[config.mk]
export PLATFORM = ihp-sg13g2
export DESIGN_NAME = imem_loader
export DESIGN_NICKNAME = d
export VERILOG_FILES = /design/src/rtl/imem_pkg.sv /design/src/rtl/word_packer.sv /design/src/rtl/imem_loader.sv
export SDC_FILE = /design/constraint.sdc
export NUM_CORES = 1
export LEC_CHECK = 0
export CAP_MARGIN = 10
export CELL_PAD_IN_SITES_DETAIL_PLACEMENT = 0
export CELL_PAD_IN_SITES_GLOBAL_PLACEMENT = 1
export CORE_ASPECT_RATIO = 0.7
export CORE_MARGIN = 30
export CORE_UTILIZATION = 48
export CTS_CLUSTER_SIZE = 8
export DETAILED_ROUTE_END_ITERATION = 10
export DONT_BUFFER_PORTS = 1
export PLACE_DENSITY_LB_ADDON = 0.1
export RECOVER_POWER = 100
export SLEW_MARGIN = 10
export SYNTH_ARGS = -nofsm -noshare
export SYNTH_HDL_FRONTEND = slang
export SYNTH_SLANG_ARGS = --single-unit
[constraint.sdc]
create_clock -name clk -period 1.7 [get_ports clk]
set_clock_uncertainty 0.2 [all_clocks]
set_input_delay 0.255 -clock clk [delete_from_list [all_inputs] [get_ports clk]]
set_output_delay 0.255 -clock clk [all_outputs]
set_load 0.01 [all_outputs]
[src/rtl/imem_pkg.sv]
// Shared constants and loader state encoding for the
// instruction-memory loader.
package imem_pkg;

  localparam int IMEM_AW    = 6;
  localparam int IMEM_DW    = 32;
  localparam int IMEM_DEPTH = 64;

  typedef enum logic [1:0] {
    S_IDLE,
    S_COLLECT,
    S_WRITE,
    S_DONE
  } ld_state_e;

endpackage

[src/rtl/word_packer.sv]
// Byte-serial to word packer: shifts bytes in MSB-first and
// flags the byte that completes a word.
//   clk, reset   : clock, sync active-high reset
//   clear_i      : restart byte count for a new load
//   shift_en_i   : accept byte_i this cycle
//   byte_i       : incoming byte
//   word_o       : assembled word register
//   word_ready_o : the byte being accepted completes the word
module word_packer #(
  parameter int DW = imem_pkg::IMEM_DW
) (
  input  logic          clk,
  input  logic          reset,
  input  logic          clear_i,
  input  logic          shift_en_i,
  input  logic [7:0]    byte_i,
  output logic [DW-1:0] word_o,
  output logic          word_ready_o
);

  localparam int NB = DW / 8;
  localparam int CW = $clog2(NB);
  localparam logic [CW-1:0] LAST = CW'(NB - 1);

  logic [DW-1:0] word_q, word_d;
  logic [CW-1:0] cnt_q, cnt_d;

  always_comb begin
    word_d = word_q;
    cnt_d  = cnt_q;
    if (clear_i) begin
      cnt_d = '0;
    end else if (shift_en_i) begin
      word_d = {word_q[DW-9:0], byte_i};
      cnt_d  = cnt_q + 1'b1;
    end
  end

  always_ff @(posedge clk) begin
    if (reset) begin
      word_q <= '0;
      cnt_q  <= '0;
    end else begin
      word_q <= word_d;
      cnt_q  <= cnt_d;
    end
  end

  assign word_o       = word_q;
  assign word_ready_o = shift_en_i && (cnt_q == LAST);

endmodule

[src/rtl/imem_loader.sv]
// Loads a byte stream into the instruction memory write port.
//   clk, reset     : clock, sync active-high reset
//   start          : begin load of num_words (ignored mid-load)
//   in_valid/byte  : byte stream, MSB byte first; in_ready accepts
//   mem_we/a/wd    : one-cycle write strobe, word address, data
//   busy, done     : load in progress / load complete (held)
//   words_written  : words written in current or last load
module imem_loader #(
  parameter int IMEM_AW = imem_pkg::IMEM_AW,
  parameter int IMEM_DW = imem_pkg::IMEM_DW
) (
  input  logic               clk,
  input  logic               reset,
  input  logic               start,
  input  logic [6:0]         num_words,
  input  logic               in_valid,
  input  logic [7:0]         in_byte,
  output logic               in_ready,
  output logic               mem_we,
  output logic [IMEM_AW-1:0] mem_a,
  output logic [IMEM_DW-1:0] mem_wd,
  output logic               busy,
  output logic               done,
  output logic [6:0]         words_written
);

  import imem_pkg::*;

  localparam logic [6:0] MAXW = 7'(IMEM_DEPTH);

  ld_state_e          state_q, state_d;
  logic [IMEM_AW-1:0] addr_q, addr_d;
  logic [6:0]         ww_q, ww_d;
  logic [6:0]         tgt_q, tgt_d;
  logic [6:0]         ww_inc;
  logic [6:0]         sat_n;
  logic               accept;
  logic               pk_clear;
  logic               word_ready;
  logic [IMEM_DW-1:0] word;

  assign accept = (state_q == S_COLLECT) && in_valid;
  assign ww_inc = ww_q + 7'd1;
  assign sat_n  = (num_words > MAXW) ? MAXW : num_words;

  word_packer #(.DW(IMEM_DW)) u_packer (
    .clk          (clk),
    .reset        (reset),
    .clear_i      (pk_clear),
    .shift_en_i   (accept),
    .byte_i       (in_byte),
    .word_o       (word),
    .word_ready_o (word_ready)
  );

  always_comb begin
    state_d  = state_q;
    addr_d   = addr_q;
    ww_d     = ww_q;
    tgt_d    = tgt_q;
    pk_clear = 1'b0;
    unique case (state_q)
      S_IDLE, S_DONE: begin
        if (start) begin
          pk_clear = 1'b1;
          addr_d   = '0;
          ww_d     = '0;
          tgt_d    = sat_n;
          state_d  = (num_words == 7'd0) ? S_DONE : S_COLLECT;
        end
      end
      S_COLLECT: begin
        if (word_ready) state_d = S_WRITE;
      end
      S_WRITE: begin
        ww_d = ww_inc;
        // Address holds on the final word so it never wraps.
        if (ww_inc == tgt_q) begin
          state_d = S_DONE;
        end else begin
          addr_d  = addr_q + 1'b1;
          state_d = S_COLLECT;
        end
      end
      default: state_d = S_IDLE;
    endcase
  end

  always_ff @(posedge clk) begin
    if (reset) begin
      state_q <= S_IDLE;
      addr_q  <= '0;
      ww_q    <= '0;
      tgt_q   <= '0;
    end else begin
      state_q <= state_d;
      addr_q  <= addr_d;
      ww_q    <= ww_d;
      tgt_q   <= tgt_d;
    end
  end

  assign in_ready      = (state_q == S_COLLECT);
  assign mem_we        = (state_q == S_WRITE);
  assign busy          = (state_q == S_COLLECT) || (state_q == S_WRITE);
  assign done          = (state_q == S_DONE);
  assign mem_a         = addr_q;
  assign mem_wd        = word;
  assign words_written = ww_q;

endmodule

[ihp-sg13g2_excerpts/config.mk]
# Excerpt of ihp-sg13g2/config.mk
# The design's config.mk overrides what is set with ?=.
export DONT_USE_CELLS += \
sg13g2_lgcp_1 \
sg13g2_sighold \
sg13g2_slgcp_1 \
sg13g2_dfrbp_2
export CORE_MARGIN ?= 17.5
export PLACE_DENSITY ?= 0.65
export MIN_ROUTING_LAYER    ?= Metal2
export MAX_ROUTING_LAYER    ?= Metal5
[ihp-sg13g2_excerpts/tech.lef]
# Excerpt of ihp-sg13g2/lef/sg13g2_tech.lef
LAYER Metal1
  TYPE ROUTING ;
  DIRECTION HORIZONTAL ;
  PITCH 0.42 ;
  WIDTH 0.16 ;
END Metal1
LAYER Metal2
  TYPE ROUTING ;
  DIRECTION VERTICAL ;
  PITCH 0.48 ;
  WIDTH 0.20 ;
END Metal2
LAYER Metal3
  TYPE ROUTING ;
  DIRECTION HORIZONTAL ;
  PITCH 0.42 ;
  WIDTH 0.20 ;
END Metal3
LAYER Metal4
  TYPE ROUTING ;
  DIRECTION VERTICAL ;
  PITCH 0.48 ;
  WIDTH 0.20 ;
END Metal4
LAYER Metal5
  TYPE ROUTING ;
  DIRECTION HORIZONTAL ;
  PITCH 0.42 ;
  WIDTH 0.20 ;
END Metal5
# Excerpt of ihp-sg13g2/lef/sg13g2_stdcell.lef
SITE CoreSite
  CLASS CORE ;
  SIZE 0.48 BY 3.78 ;
END CoreSite
[ihp-sg13g2_excerpts/setRC.tcl]
# Excerpt of ihp-sg13g2/setRC.tcl
# Resistance in kohm and capacitance in pF, per um of wire. Final timing uses extracted values instead.
set_layer_rc -layer Metal2 -resistance 2.53519E-03 -capacitance 1.69121E-04
set_layer_rc -layer Metal3 -resistance 1.54329E-03 -capacitance 1.82832E-04
set_layer_rc -layer Metal4 -resistance 6.31424E-04 -capacitance 1.66454E-04
set_layer_rc -layer Metal5 -resistance 6.84051E-04 -capacitance 8.57431E-05
set_wire_rc -signal -resistance 2.07259E-03 -capacitance 1.73072E-04
set_wire_rc -clock -resistance 2.48603E-03 -capacitance 1.44812E-04
[ihp-sg13g2_excerpts/cells.lib]
/* An excerpt, not the whole library; the values are those that the flow read. It holds, for a
   selection of cell families, the type with the most instances after synthesis. Some cells of the
   worst setup path after layout are included. Some of that path's arcs have their delay table, in
   full. The other tables are samples, cut to their first index points. Everything else is left out.
   */
/* ihp-sg13g2/lib/sg13g2_stdcell_typ_1p20V_25C.lib */
library (sg13g2_stdcell_typ_1p20V_25C) {
  delay_model : table_lookup;
  capacitive_load_unit (1,pf);
  leakage_power_unit : "1pW";
  time_unit : "1ns";
  voltage_unit : "1V";
  nom_temperature : 25;
  nom_voltage : 1.2;
  operating_conditions (sg13g2_stdcell_typ_1p20V_25C) {
    process : 1;
    temperature : 25;
    voltage : 1.2;
  }
  lu_table_template (TIMING_DELAY_7x7ds1) {
    variable_1 : input_net_transition;
    variable_2 : total_output_net_capacitance;
  }
  power_lut_template (passive_POWER_7x1ds1) {
    variable_1 : input_transition_time;
  }
  cell (sg13g2_a21oi_1) {
    area : 9.072;
    cell_leakage_power : 114.477;
    pin (Y) {
      direction : "output";
      function : "!((A1*A2)+B1)";
    }
    pin (A1) {
      direction : "input";
      capacitance : 0.00301392;
    }
    pin (A2) {
      direction : "input";
      capacitance : 0.00304949;
    }
    pin (B1) {
      direction : "input";
      capacitance : 0.00287829;
    }
  }
  cell (sg13g2_dfrbpq_1) {
    area : 48.9888;
    cell_leakage_power : 510.516;
    pin (Q) {
      direction : "output";
      function : "IQ";
    }
    pin (CLK) {
      direction : "input";
      capacitance : 0.00276968;
      internal_power () {
        rise_power (passive_POWER_7x1ds1) {
          index_1 ("0.0186, 0.0966");
          values ( \
            "0.0110468, 0.0106605" \
          );
        }
      }
    }
    pin (D) {
      direction : "input";
      capacitance : 0.00141962;
    }
    pin (RESET_B) {
      direction : "input";
      capacitance : 0.00508666;
    }
    ff (IQ,IQN) {
      clear : "RESET_B'";
      clocked_on : "CLK";
      next_state : "D";
    }
  }
  cell (sg13g2_inv_1) {
    area : 5.4432;
    cell_leakage_power : 63.0032;
    pin (Y) {
      direction : "output";
      function : "!(A)";
    }
    pin (A) {
      direction : "input";
      capacitance : 0.00286745;
    }
  }
  cell (sg13g2_nand2_1) {
    area : 7.2576;
    cell_leakage_power : 81.2456;
    pin (Y) {
      direction : "output";
      function : "!(A*B)";
    }
    pin (A) {
      direction : "input";
      capacitance : 0.00288593;
    }
    pin (B) {
      direction : "input";
      capacitance : 0.00297812;
    }
  }
  cell (sg13g2_nor2_1) {
    area : 7.2576;
    cell_leakage_power : 82.9235;
    pin (Y) {
      direction : "output";
      function : "!(A+B)";
      timing () {
        related_pin : "B";
        timing_sense : negative_unate;
        timing_type : combinational;
        cell_fall (TIMING_DELAY_7x7ds1) {
          index_1 ("0.0186, 0.0966, 0.174, 0.3294, 0.6408, 1.263, 2.5074");
          index_2 ("0.001, 0.0234, 0.039, 0.0648, 0.108, 0.18, 0.3");
          values ( \
            "0.0219387, 0.0737406, 0.108211, 0.165142, 0.260506, 0.419373, 0.68405", \
            "0.0431965, 0.119781, 0.157191, 0.215366, 0.310773, 0.469518, 0.734276", \
            "0.0545436, 0.154157, 0.198188, 0.261703, 0.359724, 0.518755, 0.783124", \
            "0.0688692, 0.205559, 0.262306, 0.339533, 0.449556, 0.615191, 0.880689", \
            "0.0873237, 0.280785, 0.358076, 0.459941, 0.597672, 0.790102, 1.0737", \
            "0.10902, 0.384406, 0.495475, 0.63532, 0.822689, 1.06863, 1.40788", \
            "0.131103, 0.515321, 0.67762, 0.882984, 1.14255, 1.48329, 1.92656" \
          );
        }
      }
    }
    pin (A) {
      direction : "input";
      capacitance : 0.00304068;
    }
    pin (B) {
      direction : "input";
      capacitance : 0.00291906;
    }
  }
  cell (sg13g2_o21ai_1) {
    area : 9.072;
    pin (Y) {
      direction : "output";
      function : "!((A1+A2)*B1)";
      timing () {
        related_pin : "A2";
        timing_sense : negative_unate;
        timing_type : combinational;
        cell_rise (TIMING_DELAY_7x7ds1) {
          index_1 ("0.0186, 0.0966, 0.174, 0.3294, 0.6408, 1.263, 2.5074");
          index_2 ("0.001, 0.0234, 0.039, 0.0648, 0.108, 0.18, 0.3");
          values ( \
            "0.0584838, 0.216364, 0.323736, 0.501108, 0.797254, 1.29094, 2.11355", \
            "0.0878974, 0.251992, 0.359716, 0.537206, 0.834034, 1.32767, 2.1505", \
            "0.108542, 0.286795, 0.394957, 0.572486, 0.869307, 1.3633, 2.186", \
            "0.138326, 0.351492, 0.466028, 0.646014, 0.942668, 1.43697, 2.25916", \
            "0.182284, 0.454787, 0.590403, 0.787454, 1.09313, 1.58775, 2.4096", \
            "0.246029, 0.602823, 0.773941, 1.01491, 1.36082, 1.8818, 2.7062", \
            "0.341258, 0.812032, 1.03885, 1.34698, 1.78162, 2.39048, 3.28783" \
          );
        }
      }
    }
    pin (A1) {
      direction : "input";
      capacitance : 0.00337155;
    }
    pin (A2) {
      direction : "input";
      capacitance : 0.0033406;
    }
    pin (B1) {
      direction : "input";
      capacitance : 0.00320963;
    }
  }
}
## Word-level counts from Yosys, hierarchy flattened

Index checks and enable logic that the tools add are counted.

| cells by class | value |
|---|---|
| add/subtract/negate cells | 3 |
| magnitude comparators | 1 |
| equality and inequality tests | 8 |
| muxes and demuxes | 13 |
| bitwise logic cells | 1 |
| reductions and logical operators | 13 |

Operators with widths:

| operator | count |
|---|---|
| $mux W7 | 2 |
| $pmux W7 S2 | 1 |
| $mux W6 | 2 |
| $pmux W6 S2 | 1 |
| $mux W2 | 4 |
| $reduce_and A2 Y1 | 4 |
| $add A7 B1 Y7 const B | 1 |
| $eq A7 B7 Y1 | 1 |
| $gt A7 B7 Y1 const B | 1 |
| $logic_not A7 Y1 | 1 |
| $add A6 B1 Y6 const B | 1 |
| $eq A2 B2 Y1 const B | 3 |
| $pmux W2 S3 | 1 |
| $ne A2 B2 Y1 const B | 2 |
| $reduce_or A2 Y1 | 2 |
| $reduce_and A3 Y1 | 1 |
| $add A2 B1 Y2 const B | 1 |
| $eq A2 B1 Y1 const B | 1 |
| $logic_and A1 B1 Y1 | 2 |
| $logic_not A2 Y1 | 1 |
| $mux W1 | 2 |
| $ne A2 B1 Y1 const B | 1 |
| $reduce_bool A2 Y1 | 1 |
| $logic_or A1 B1 Y1 | 1 |
| $not A1 Y1 | 1 |

| word-level totals | value |
|---|---|
| register bits after elaboration | 56 |
| input port bits | 19 |
| output and inout bits | 49 |
| word-level logic and storage cells | 45 |

## Longest topological paths before layout

| logic depth | value |
|---|---|
| depth after elaboration | 5 |
| depth in mapped cells | 8 |
| gate-level depth less buffers | 8 |

## Hierarchy

Synthesis repeated with hierarchy kept, for this count alone.

| unflattened totals | value |
|---|---|
| cell total of the unflattened synthesis | 328 |
| area, all modules | 5457.7 µm² |

By module, submodules not included:

| module | times used | cells an instance | area each (µm²) | sequential area each (µm²) |
|---|---|---|---|---|
| word_packer | 1 | 150 | 2926.6 | 1665.6 |
| imem_loader | 1 | 178 | 2531.1 | 1077.8 |

## Worst setup path before layout

OpenSTA, ideal clock, no wires.

| timing | value |
|---|---|
| path kind | reg-to-reg |
| start | register ww_q[0], in the netlist words_written[0] |
| end | register addr_q[1], in the netlist mem_a[1] |
| library setup time | 0.120 ns |
| arrival time | 1.291 ns |
| required time | 1.380 ns |
| path slack | 0.089 ns |
| cell stages (with the launch flop) | 9 |
| clock period less this slack | 1.611 ns |
| path through | dfrbpq_1 > and3_2 > and3_1 > buf_8 > o21ai_1 > a221oi_1 > buf_4 > mux2_1 > a21oi_2 |

| on the way | value |
|---|---|
| word-level cells in the longest chain between the ends | 4 |

Ends and longest elaborated chain:

| item | RTL line | RTL |
|---|---|---|
| from (decl) | imem_loader.sv:33 | `logic [6:0] ww_q, ww_d;` |
| from (signal assigned) | imem_loader.sv:98 | `ww_q <= ww_d;` |
| $add A7 B1 Y7 | imem_loader.sv:43 | `assign ww_inc = ww_q + 7'd1;` |
| $eq A7 B7 Y1 | imem_loader.sv:78 | `if (ww_inc == tgt_q) begin` |
| $ne A2 B2 Y1 (no source line) | -- |  |
| $reduce_and A3 Y1 (no source line) | -- |  |
| to (signal assigned) | imem_loader.sv:97 | `addr_q <= addr_d;` |
| to (decl) | imem_loader.sv:32 | `logic [IMEM_AW-1:0] addr_q, addr_d;` |

Every way passes these cells.
A chain may end at the register's enable or synchronous reset.

## Worst setup path in the final report

| timing | value |
|---|---|
| start | register state_q[1] |
| end | register ww_q[2], in the netlist words_written[2] |

| on the way | value |
|---|---|
| word-level cells in the longest chain between the ends | 4 |
| elaborated cells between the ends (all ways) | 8 |
| those cells by class | eq/ne: 3; mux: 1; reduce/logical: 4 |

Ends and longest elaborated chain:

| item | RTL line | RTL |
|---|---|---|
| from (decl) | imem_loader.sv:31 | `ld_state_e state_q, state_d;` |
| from (signal assigned) | imem_loader.sv:96 | `state_q <= state_d;` |
| $eq A2 B2 Y1 / $logic_not A2 Y1 (equally long branches) | imem_loader.sv:62 | `unique case (state_q)` |
| $reduce_or A2 Y1 | imem_loader.sv:62 |  |
| $ne A2 B2 Y1 (no source line) / $reduce_bool A2 Y1 (equally long branches) | -- |  |
| $reduce_and A2 Y1 (no source line) | -- |  |

Parallel ways exist; a longest one is shown, timed or not.

## Cells and area after synthesis, for the excerpt's cell types

Cells by type:

| cell type | count | total area (µm²) |
|---|---|---|
| nand2_1 | 72 | 522.5 |
| dfrbpq_1 | 56 | 2743.4 |
| a21oi_1 | 38 | 344.7 |
| nor2_1 | 18 | 130.6 |
| inv_1 | 16 | 87.1 |
| o21ai_1 | 14 | 127.0 |
| other types (28) | 95 | 1080.8 |
| all cells | 309 | 5036.2 |

## Worst setup path after layout, arc by arc

Extracted parasitics: loads include the wires, and delays are computed at the effective capacitance, not at the whole load.

| launch | value |
|---|---|
| path kind | reg-to-reg |
| launch clock arrival | 0.2314 ns |

Arc by arc:

| cell type | pins | edges | wire delay to the input (ns) | input slew (ns) | fanout | load (pF) | cell delay (ns) | output arrival (ns) |
|---|---|---|---|---|---|---|---|---|
| dfrbpq_1 | CLK->Q | rise->rise | 0.0000 | 0.0498 | 6 | 0.0351 | 0.2690 | 0.5005 |
| nor2_1 | A->Y | rise->fall | 0.0005 | 0.1476 | 1 | 0.0038 | 0.0720 | 0.5730 |
| o21ai_1 | A2->Y | fall->rise | 0.0000 | 0.0459 | 2 | 0.0062 | 0.1061 | 0.6791 |
| buf_1 | A->X | rise->rise | 0.0000 | 0.1010 | 7 | 0.0408 | 0.1988 | 0.8779 |
| inv_1 | A->Y | rise->fall | 0.0010 | 0.1715 | 3 | 0.0172 | 0.1229 | 1.0018 |
| a22oi_1 | A2->Y | fall->rise | 0.0001 | 0.0945 | 1 | 0.0036 | 0.1065 | 1.1085 |
| nor2_1 | B->Y | rise->fall | 0.0000 | 0.0739 | 1 | 0.0042 | 0.0470 | 1.1555 |
| dlygate4sd3_1 | A->X | fall->fall | 0.0000 | 0.0304 | 1 | 0.0022 | 0.3696 | 1.5251 |

| at the end point | value |
|---|---|
| arrival time | 1.5251 ns |
| required time | 1.6186 ns |
| path slack | 0.0935 ns |

==> reports/qor.txt <==
Clock network fraction of total power - 18.9%
Die Area - 26580 um^2
Worst-Skew Late Latency - 0.24 ns
DR iter-0 viols - 157
Grt ovf - 0
LEAKAGE - 274.6 nW
Vias in the first global route - 2440
Clock Sinks - 56
Leading cell types in the layout, fill and taps excluded - nand2_1, dfrbpq_1, tiehi, a21oi_1, buf_1
Mapped Area - 5037 um^2
Sequential area share after synthesis - 54.47%
Worst-Margin Slew - 0.2418 ns
First-pass GRT wire length - 16.51 mm
Ys Warns - 1
Hold path startpoint - reset
Slowest CP cell - dlygate4sd3_1
Critical path endpoint category - register
Data arrival, critical path - 1.53 ns
Headroom to the max-slew limit - 90.35%
Number of tapcells - 0
Top_reg_cell synth - dfrbpq_1
Critical path buffers and inverters - 3
CP startpoint kind - register
CP peak stage delay - 0.37 ns
Hold Vio Cnt, Final - 0
GPL Wtd Cong - 0.5084
Synth top area share - 54.47%
Wire length on Metal4 - 132 um
TritonCTS clock tree - done
Final critical-path share of the clock period - 94.50%
Clock Path Buffers - 2
Vias post-DR - 2342
Register clock-pin slew on the reported worst setup and hold paths - 0.05 ns
CP dominant cell by count - nor2_1
FF+latch count, synth - 56
Largest net degree at the start of global routing - 35
Uppermost layer routed - Metal5
Routed Metal2 length - 5.480 mm
Max-slew violation count - 0
RR Startpoint - state_q[1]
Core Box Area - 10140 um^2
Die span in x - 182.4 um
Root Buffer - buf_4
Crit Path Max Fanout - 7
P_int - 0.002080 W
Tmin final - 1.607 ns
Critical path startpoint - state_q[1]
Worst Hold Class - primary input to register
Gr usage total - 5.518%
Max-cap violations - 0
Placement Cell Area - 5525 um^2
Top Ports - 68
VDD IR max - 5.129 mV
Yosys top cell by area - dfrbpq_1
Max-fanout violation count - 0
Hold_ws - 0.03918 ns
Area delta synth->final - 21.33%
NumNets Final - 438
Comb pwr share - 7.0%
Most common cell after layout, fill and taps aside - nand2_1
Post-route ant nets - 0
Die Span Y - 145.7 um
Via/cell ratio - 5.616
DR DRC count - 0
Post-DP HPWL - 8.092 mm
Setup Crit Path Kind - register to register
Wire per inst - 26.32 um
Cell Chain, Critical Path - nor2_1 > o21ai_1 > buf_1 > inv_1 > a22oi_1 > nor2_1 > dlygate4sd3_1
R2r endpoint - words_written[2]
Cell family with most CP delay - buffers and inverters
Synth area leaders - dfrbpq_1, nand2_1, a21oi_1, a22oi_1, nor2_1
WHS Endpoint - mem_a[5]
Initial antenna violation count - 0
Highest clock rate - 622.5 MHz
H-tree depth - 3
R2r setup slk - 0.09 ns
Power Density - 404.7 nW/um^2
Final Power - 0.002473 W
Switching pwr - 0.0003930 W
Design area - 6111 um^2
Synth Instances - 309
DRT Pass-1 Iters - 4
DRT Wirelength - 10.98 mm
Routed wl Metal3 - 5.353 mm
Setup violators final - 0
Layout cell share with drive strength beyond 1 - 5.516%
Unique masters post-synth - 34
Number of port buffers - 0
Row count - 22
Antenna Cells - 0
Syn Area/Cell - 16.30 um^2
Required time of the critical path - 1.62 ns
Status - finished, final reports clean
Hold-critical path depth - 3
Starting Density - 49.68%
R2R cell count - 7
Total CTS buffers - 9
Register share of total power - 74.1%
Sw frac - 15.89%
routing by layer:
| metal | track usage, % | vias up |
|---|---|---|
| Metal1 | - | 1256 |
| Metal2 | 12.23 | 1050 |
| Metal3 | 10.04 | 33 |
| Metal4 | 0 | 3 |
| Metal5 | 0 | - |
flip-flops by register name, summed over array words and instances (netlist names):
name / cells
state_q: 2
words_written: 7
u_packer.cnt_q: 2
u_packer.word_o: 32
mem_a: 6
tgt_q: 7
worst min-delay path, delay by kind of cell:
kind	cells	cell delay [ns]
AOI/OAI and AO/OA	1	0.06
and+or+nand+nor	2	0.12
synth_stat cells, types with 2 or more instances:
master / instances
a21o_1: 5
a21oi_1: 38
a221oi_1: 2
a22oi_1: 16
and2_1: 7
and3_1: 3
buf_1: 11
buf_4: 2
buf_8: 2
dfrbpq_1: 56
inv_1: 16
mux2_1: 2
nand2_1: 72
nand3_1: 2
nand3b_1: 6
nand4_1: 2
nor2_1: 18
nor2b_1: 8
nor3_1: 5
nor4_1: 2
o21ai_1: 14
or4_1: 2
or4_2: 2
xnor2_1: 6
area by class of cell:
cell class,instances,area [um^2]
clock buffers,9,130.6
fillers,561,4028
inverters,16,87.09
multi-input cells,220,2032
flip-flops and latches,56,2743
tie cells,56,406.4
repair buffers,60,711.2
timing repair:
action / in CTS / in global routing
endpoints found under the hold margin: 52 / 0
setup buffers: 0 / 1
hold buffers: 25 / 0
setup endpoints to repair: 0 / 11
resized for setup: 0 / 7
metrics by stage:
stage	setup TNS (ns)	util [%]	setup slack (ns)	instances
2_1_floorplan	0	-	0.08909	364
5_1_grt	-0.03034	60.27	-0.02468	417
4_1_cts	0	59.81	0.01134	411
3_5_place_dp	0	54.49	0.03850	377
6_report	0	60.27	0.09346	417
3_3_place_gp	0	54.49	0.06093	377
kinds of logic after synthesis:
group           Yosys count  synth area share, %
simple gates            135                22.70
compound gates           76                14.94
flops                    56                54.47
buf+inv                  32                5.008
xor+xnor                  7                2.018
mux                       2               0.7205
other cells               1               0.1441
worst max path at each step:
stage                     slack (ns)  cells after the start               end
after floorplan                 0.09                      8          mem_a[1]
after global placement          0.06                      9          mem_a[5]
after detailed placement        0.04                      9          mem_a[5]
after CTS                       0.01                      9          mem_a[5]
after global routing           -0.02                      8  words_written[2]
final                           0.09                      7  words_written[2]
power groups by stage:
stage	Combinational, W	Clock, W	Sequential [W]
2_1_floorplan	0.000104	0	0.00185
3_3_place_gp	0.000130	0	0.00186
3_5_place_dp	0.000132	0	0.00186
4_1_cts	0.000166	0.000490	0.00183
5_1_grt	0.000193	0.000530	0.00183
6_report	0.000172	0.000468	0.00183
(Power assumes the default switching activity.)
